==> src/rtl/vit_sa_pkg.sv <==
// Shared types for the systolic-array tile scheduler.
// Holds the FSM state encoding and tile geometry constants.
package vit_sa_pkg;

  localparam int SA_TILE_DIM = 32;
  localparam int TILE_CNT_W_DEF = 8;

  typedef enum logic [2:0] {
    ST_IDLE,
    ST_LOAD,
    ST_SA_ISSUE,
    ST_SA_WAIT,
    ST_STORE,
    ST_DONE
  } sa_sched_state_e;

endpackage

==> src/rtl/tile_idx_counter.sv <==
// Nested m/n/k tile index counter (k innermost, m outermost).
// Limits are latched as count-1 so a count of 2^W-1 cannot overflow.
module tile_idx_counter #(
  parameter int W = 8
) (
  input  logic         clk,
  input  logic         rst,
  input  logic         load,
  input  logic [W-1:0] m_cnt,
  input  logic [W-1:0] k_cnt,
  input  logic [W-1:0] n_cnt,
  input  logic         inc_k,
  input  logic         inc_mn,
  output logic [W-1:0] m_idx,
  output logic [W-1:0] k_idx,
  output logic [W-1:0] n_idx,
  output logic         m_last,
  output logic         k_last,
  output logic         n_last
);

  logic [W-1:0] m_max;
  logic [W-1:0] k_max;
  logic [W-1:0] n_max;

  assign m_last = (m_idx == m_max);
  assign k_last = (k_idx == k_max);
  assign n_last = (n_idx == n_max);

  // Latch limits on start; step k, or wrap k and step n then m.
  always_ff @(posedge clk) begin
    if (rst) begin
      m_max <= '0;
      k_max <= '0;
      n_max <= '0;
      m_idx <= '0;
      k_idx <= '0;
      n_idx <= '0;
    end else if (load) begin
      m_max <= m_cnt - 1'b1;
      k_max <= k_cnt - 1'b1;
      n_max <= n_cnt - 1'b1;
      m_idx <= '0;
      k_idx <= '0;
      n_idx <= '0;
    end else if (inc_k) begin
      k_idx <= k_idx + 1'b1;
    end else if (inc_mn) begin
      k_idx <= '0;
      if (!n_last) begin
        n_idx <= n_idx + 1'b1;
      end else if (!m_last) begin
        n_idx <= '0;
        m_idx <= m_idx + 1'b1;
      end
    end
  end

endmodule

==> src/rtl/sa_tile_scheduler.sv <==
// Tile-pass sequencer for the 32x32 systolic array.
// Walks m/n/k tiles: load -> SA pass -> (store on last k) with registered outputs.
module sa_tile_scheduler
  import vit_sa_pkg::*;
#(
  parameter int TILE_CNT_W = TILE_CNT_W_DEF,
  parameter int PROG_W     = 16
) (
  input  logic                  i_clk,
  input  logic                  i_rst,
  input  logic                  i_start,
  input  logic [TILE_CNT_W-1:0] i_m_tiles,
  input  logic [TILE_CNT_W-1:0] i_k_tiles,
  input  logic [TILE_CNT_W-1:0] i_n_tiles,
  output logic                  o_load_req,
  output logic [TILE_CNT_W-1:0] o_m_idx,
  output logic [TILE_CNT_W-1:0] o_k_idx,
  output logic [TILE_CNT_W-1:0] o_n_idx,
  input  logic                  i_load_done,
  output logic                  o_sa_start,
  output logic                  o_acc_first,
  input  logic                  i_sa_done,
  output logic                  o_store_req,
  input  logic                  i_store_done,
  output logic                  o_busy,
  output logic                  o_done,
  output logic                  o_err,
  output logic [PROG_W-1:0]     o_tiles_stored
);

  sa_sched_state_e state, state_d;
  logic start_ok;
  logic err_d;
  logic inc_k;
  logic inc_mn;
  logic m_last;
  logic k_last;
  logic n_last;
  logic cnt_zero;

  assign cnt_zero = (i_m_tiles == '0) || (i_k_tiles == '0) ||
                    (i_n_tiles == '0);

  tile_idx_counter #(
    .W(TILE_CNT_W)
  ) u_idx (
    .clk   (i_clk),
    .rst   (i_rst),
    .load  (start_ok),
    .m_cnt (i_m_tiles),
    .k_cnt (i_k_tiles),
    .n_cnt (i_n_tiles),
    .inc_k (inc_k),
    .inc_mn(inc_mn),
    .m_idx (o_m_idx),
    .k_idx (o_k_idx),
    .n_idx (o_n_idx),
    .m_last(m_last),
    .k_last(k_last),
    .n_last(n_last)
  );

  // State register, registered outputs and stored-tile counter.
  always_ff @(posedge i_clk) begin
    if (i_rst) begin
      state          <= ST_IDLE;
      o_load_req     <= 1'b0;
      o_sa_start     <= 1'b0;
      o_acc_first    <= 1'b0;
      o_store_req    <= 1'b0;
      o_busy         <= 1'b0;
      o_done         <= 1'b0;
      o_err          <= 1'b0;
      o_tiles_stored <= '0;
    end else begin
      state       <= state_d;
      o_load_req  <= (state_d == ST_LOAD);
      o_sa_start  <= (state_d == ST_SA_ISSUE);
      o_acc_first <= (state_d == ST_SA_ISSUE) && (o_k_idx == '0);
      o_store_req <= (state_d == ST_STORE);
      o_busy      <= (state_d != ST_IDLE);
      o_done      <= (state_d == ST_DONE);
      o_err       <= err_d;
      if (start_ok) begin
        o_tiles_stored <= '0;
      end else if (inc_mn) begin
        o_tiles_stored <= o_tiles_stored + 1'b1;
      end
    end
  end

  // Next state; only the done pulse owned by the current state acts.
  always_comb begin
    state_d  = state;
    start_ok = 1'b0;
    err_d    = 1'b0;
    inc_k    = 1'b0;
    inc_mn   = 1'b0;
    unique case (state)
      ST_IDLE: begin
        if (i_start) begin
          if (cnt_zero) begin
            err_d = 1'b1;
          end else begin
            start_ok = 1'b1;
            state_d  = ST_LOAD;
          end
        end
      end
      ST_LOAD: begin
        if (i_load_done) state_d = ST_SA_ISSUE;
      end
      ST_SA_ISSUE: begin
        state_d = ST_SA_WAIT;
      end
      ST_SA_WAIT: begin
        if (i_sa_done) begin
          if (!k_last) begin
            inc_k   = 1'b1;
            state_d = ST_LOAD;
          end else begin
            state_d = ST_STORE;
          end
        end
      end
      ST_STORE: begin
        if (i_store_done) begin
          inc_mn  = 1'b1;
          state_d = (n_last && m_last) ? ST_DONE : ST_LOAD;
        end
      end
      ST_DONE: begin
        state_d = ST_IDLE;
      end
      default: begin
        state_d = ST_IDLE;
      end
    endcase
  end

endmodule

==> config.mk <==
export PLATFORM = asap7
export DESIGN_NAME = sa_tile_scheduler
export DESIGN_NICKNAME = d
export VERILOG_FILES = /design/src/rtl/vit_sa_pkg.sv /design/src/rtl/tile_idx_counter.sv /design/src/rtl/sa_tile_scheduler.sv
export SDC_FILE = /design/constraint.sdc
export NUM_CORES = 1
export LEC_CHECK = 0
export BUFFER_PORTS_ARGS = -buffer_cell BUFx4_ASAP7_75t_R
export CAP_MARGIN = 10
export CORE_ASPECT_RATIO = 1.2
export CORE_MARGIN = 1
export CORE_UTILIZATION = 28
export CORNER = TC
export DETAILED_ROUTE_END_ITERATION = 6
export SKIP_CTS_REPAIR_TIMING = 1
export SLEW_MARGIN = 40
export SYNTH_ARGS = -nofsm -noshare
export SYNTH_HDL_FRONTEND = slang
export SYNTH_SLANG_ARGS = --single-unit
==> constraint.sdc <==
# times in ps, capacitances in fF
create_clock -name i_clk -period 400 [get_ports i_clk]
set_clock_uncertainty 5 [all_clocks]
set_input_delay 80 -clock i_clk [delete_from_list [all_inputs] [get_ports i_clk]]
set_output_delay 80 -clock i_clk [all_outputs]
set_load 1 [all_outputs]
# [Word level (Yosys, flattened, before mapping)]
# Index checks and enable logic that the tools add are counted.
# W data, S select, Z words.
[classes] addsub=7 bitwise_logic=4 n_eq_ne=12 n_reduce_logical=15 mux=21
[ops] cell="$logic_not A8 Y1" n=4
[ops] cell="$mux W8" n=4
[ops] cell="$add A8 B1 Y8 const B" n=3
[ops] cell="$eq A8 B8 Y1" n=3
[ops] cell="$sub A8 B1 Y8 const B" n=3
[ops] cell="$mux W3" n=7
[ops] cell="$add A16 B1 Y16 const B" n=1
[ops] cell="$pmux W3 S5" n=1
[ops] cell="$eq A3 B2 Y1 const B" n=3
[ops] cell="$eq A3 B3 Y1 const B" n=3
[ops] cell="$mux W1" n=9
[ops] cell="$eq A3 B1 Y1 const B" n=2
[ops] cell="$not A1 Y1" n=4
[ops] cell="$reduce_and A4 Y1" n=1
[ops] cell="$logic_not A3 Y1" n=1
[ops] cell="$reduce_and A3 Y1" n=1
[ops] cell="$reduce_bool A3 Y1" n=1
[ops] cell="$reduce_or A3 Y1" n=1
[ops] cell="$logic_and A1 B1 Y1" n=2
[ops] cell="$logic_or A1 B1 Y1" n=2
[ops] cell="$ne A2 B2 Y1 const B" n=1
[ops] cell="$reduce_bool A2 Y1" n=1
[ops] cell="$reduce_or A2 Y1" n=1
[totals] regBits=74 input_bits=30 wordCells=74 output_inout_bits=47

# [Depth between registers and ports, before layout]
[depth] ltp_word=8 mapped_depth=8 mapped_depth_nobuf=6

# [By module]
# From an unflattened synthesis, not the netlist that was laid out.
[unflattened] hier_cells=458 hier_area_um2=59.851
[modules_own_cells] mod="tile_idx_counter" seq_area_each_um2=13.997 n_inst=1 area_per_inst_um2=41.188 cells_per_inst=308
[modules_own_cells] mod="sa_tile_scheduler" seq_area_each_um2=7.582 n_inst=1 area_per_inst_um2=18.662 cells_per_inst=150

# [Least setup slack after synthesis]
# No wires, ideal clock.
[synth_path] path_kind="flip-flop to flip-flop" from="reg u_idx.n_idx[3]" to="reg u_idx.m_idx[5]" synth_period_minus_slack_ps=307.4 path_buffers=0 path_stages_with_launch=7 slack_ps=92.6 required_time_ps=374.4 setup_time_ps=20.6 t_arrival_ps=281.8 cell_sequence="DFFHQNx1 XOR2x1 OR4x1 OR2x2 OR4x2 OR3x1 AOI211x1"
[synth_via] elab_chain_len=2
[synth_rtl] item="start, declared" line_no="tile_idx_counter.sv:16" source="output logic [W-1:0] n_idx,"
[synth_rtl] item="start signal, assigned" line_no="tile_idx_counter.sv:51" source="n_idx <= n_idx + 1'b1;"
[synth_rtl] item="$eq A8 B8 Y1" line_no="tile_idx_counter.sv:28" source="assign n_last = (n_idx == n_max);"
[synth_rtl] item="$reduce_and A4 Y1 (no line)"
[synth_rtl] item="end signal, assigned" line_no="tile_idx_counter.sv:54" source="m_idx <= m_idx + 1'b1;"
[synth_rtl] item="end, declared" line_no="tile_idx_counter.sv:14" source="output logic [W-1:0] m_idx,"
# Every way passes these cells.
# A chain may end at the register's enable or synchronous reset.

# [Final worst setup path]
[layout_path] from="reg state[2]" to="reg u_idx.k_idx[0]"
[layout_via] elab_chain_len=3 elab_cells_between_ends=9 cone_classes="eq/ne (2); mux (4); reduce/logical (3)"
[layout_rtl] item="start, declared" line_no="sa_tile_scheduler.sv:31" source="sa_sched_state_e state, state_d;"
[layout_rtl] item="start signal, assigned" line_no="sa_tile_scheduler.sv:76" source="state <= state_d;"
[layout_rtl] item="$eq A3 B2 Y1 (tied with other cells)" line_no="sa_tile_scheduler.sv:99" source="unique case (state)"
[layout_rtl] item="$mux W1" line_no="sa_tile_scheduler.sv:99"
[layout_rtl] item="$mux W8 (tied with other cells)" line_no="tile_idx_counter.sv:46" source="end else if (inc_k) begin"
[layout_rtl] item="end signal, assigned" line_no="tile_idx_counter.sv:47" source="k_idx <= k_idx + 1'b1;"
[layout_rtl] item="end, declared" line_no="tile_idx_counter.sv:15" source="output logic [W-1:0] k_idx,"
# Several ways; a longest one is shown, not always the timed one.

==> reports/metrics.cfg <==
[outcome]
status=complete, no violations

[critical_path]
crit_path_max_incr_delay_ps=88
crit_slowest_cell=DFFHQNx1
reg2reg_to=u_idx.k_idx[0]
end_kind=flop
reg2reg_slack_ps=68
crit_fanout=47
r2r_cells=6
path_class=flop to flop
start_kind=flop
worst_ep_required_time_ps=450
crit_chain=AND4x1 > OAI21x1 > OR3x1 > BUFx6f > NAND2x1 > NOR2x1
cp.arrival_ps=382
reg2reg_from=state[2]

[die]
ios=77
dieWidth_um=15.1
initial_utilization_pct=28.3
dieArea_um2=269
core-area_um2=205
die_y_um=17.8
rows=58

[route]
routed_wl_um=1150
num_vias=3985
dr.pass1.iters=3
wl_m3_um=539
wire_per_inst_um=1.78
wl_m4_um=89
ant_nets=0
via_per_inst=6.19
m2_length_um=478
drcViolationCount=0
drt_iter0_drc=83

[finish]
nets=554
final_util_pct=34.2
area_delta_synth_final_pct=20.8
stdcell_count=644
drive_above_1_share_pct=38.8
fillers=985
n_antenna_cell=0

[logic_synthesis]
synthesis.area_um2=57.9
synth-simple-area-share_pct=27.2
yosys.area_share.xor_xnor_pct=12.8
synth_nets=479
synth_comb_area_leader=simple AND/OR/NAND/NOR gates
synth_compound_area_share_pct=15.9
yosysWarnings=1
synth_adder_area_share_pct=0
synth_seq_cells=74
postSynthAreaPerCell_um2=0.129
yosysSeqAreaShare_pct=37.3
netlist_instances=449
synth.distinct_cells=30

[timing]
tns_ps=0
slew_headroom_pct=73.6
hold_viol_final=0
timing.fmax_mhz=3010
holdWs_ps=32.0
timing.final.crit_period_ps=332
worstMarginPinSlew_ps=84.4
slew_viol_final=0
finalSetupViolCount=0
grt_setup_unrepaired=no
fin_crit_sh_pct=83.0

[grt]
grt_pass1_vias=3834
m2_usage_pct=11.5
grt_usage_pct=5.28
grt_max_degree=48
top_usage_layer=M2
grt-ovfl-total=0
m4_usage_pct=2.14
grt_pass1_wl_um=1840
m3_usage_pct=10.3

[hold_path]
min_path_type=primary input to flop
whs_path_depth=2
worstHoldStart=i_rst
min_to=state[1]

[placed_design]
place_congestion=0.547
dpl.hpwl_um=920
dp_cells=629
io_buffers=76

[cts]
clkLatencyLatePin_ps=63
cts_made_buffers=9
h-tree-depth=3
cts_buffer_depth=2
clock-sinks=74
clockRootBuffer=BUFx4
cts_tree=built
clkTransAtPathRegs_ps=24

[power_and_ir_drop]
leakage_nw=66.8
peakVddDrop_mv=2.04
power_density_nw_per_um2=6890

[job]
maxCapViolCount=0

-- Yosys cell counts (all sizes together) --
master	instances	area share (%)
NOR2	14	2.1
AND5	1	0.20
DFFHQN	74	37
AOI211	2	0.60
OR2	6	0.91
AND4	9	1.6
XNOR2	38	11
OA31	2	0.76
NOR3	2	0.55
NAND2	48	7.3
AND2	17	2.6
OR5	1	0.20
BUF	16	2.3
AOI21	5	1.0
AO21	13	2.0
OR3	25	3.8
AO32	2	0.40
XOR2	8	2.2
OAI21	17	3.4
AND3	27	4.1
OR4	22	3.9
INV	60	4.5
OA211	28	5.6
OA21	12	2.1
-- critical path, delay by kind of cell, from the launching register on --
kind | cells | cell delay (ps)
compound gates | 1 | 21
flops | 1 | 88
buf+inv | 1 | 38
simple gates | 4 | 161
-- layout make-up --
cell class	count	area (um2)	share of cell area, %
Sequential cell	74	21.6	30.8
Multi-Input combinational cell	299	32.4	46.3
Timing Repair Buffer	80	8.16	11.7
Tap cell	116	3.38	4.83
Inverter	60	2.62	3.75
Clock buffer	15	1.84	2.63
-- cell usage in the layout (no fill, tap or decap), types with 2 or more instances in the layout --
master    instances
BUFx4            85
DFFHQNx1         74
INVx1            60
NAND2x1          48
XNOR2x2          35
OA211x2          28
AND3x1           27
OR3x1            25
OR4x1            20
AND2x2           17
OAI21x1          17
NOR2x1           14
OA21x2           12
AO21x1           12
AND4x1            9
XOR2x2            7
OR2x2             6
AOI21x1           5
XNOR2x1           3
BUFx10            3
BUFx3             3
OR4x2             2
AOI211x1          2
OA31x2            2
NOR3x1            2
AO32x1            2
BUFx4f            2
-- per-stage QoR --
step                setup WS [ps]  instance area (um2)  total power [mW]
global placement             59.7                 68.1             0.335
finish                       67.9                 70.0             0.482
floorplan                    92.6                 57.9             0.317
CTS                          75.7                 70.0             0.485
detailed placement           54.0                 68.1             0.336
global route                 56.2                 70.0             0.496
-- kinds of logic after synthesis --
group                     after synthesis
and+or+nand+nor                       172
xor gates and xnor gates               46
buffers and inverters                  76
AOI/OAI and AO/OA                      81
DFF                                    74
-- flip-flops by register name, summed over array words and instances, names as in the netlist, 3 cells and up --
name / cells
u_idx.m_max: 8
state: 3
u_idx.m_idx: 8
u_idx.n_idx: 8
u_idx.k_idx: 8
u_idx.n_max: 8
u_idx.k_max: 8
o_tiles_stored: 16
-- power by group --
group          switching [mW]  internal (mW)
logic                  0.0401         0.0455
registers             0.00845          0.232
clock network          0.0730         0.0832
-- metal layers --
metal | up-vias | share of wire [%]
M1 | 1656 | -
M2 | 2129 | 42
M3 | 153 | 47
M4 | 47 | 7.8
M5 | 0 | 3.6
M6 | 0 | 0
M7 | - | 0
-- how the worst max path moves through the flow --
stage | from | end | slack [ps]
global route | state[2] | u_idx.k_idx[0] | 56
finish | state[2] | u_idx.k_idx[0] | 68
CTS | state[2] | u_idx.k_idx[0] | 76
global placement | i_k_tiles[2] | u_idx.k_idx[3] | 60
detailed placement | i_k_tiles[2] | u_idx.k_idx[3] | 54
floorplan | u_idx.n_idx[3] | u_idx.m_idx[5] | 93
Note: power is estimated with default switching activity, not from simulation.
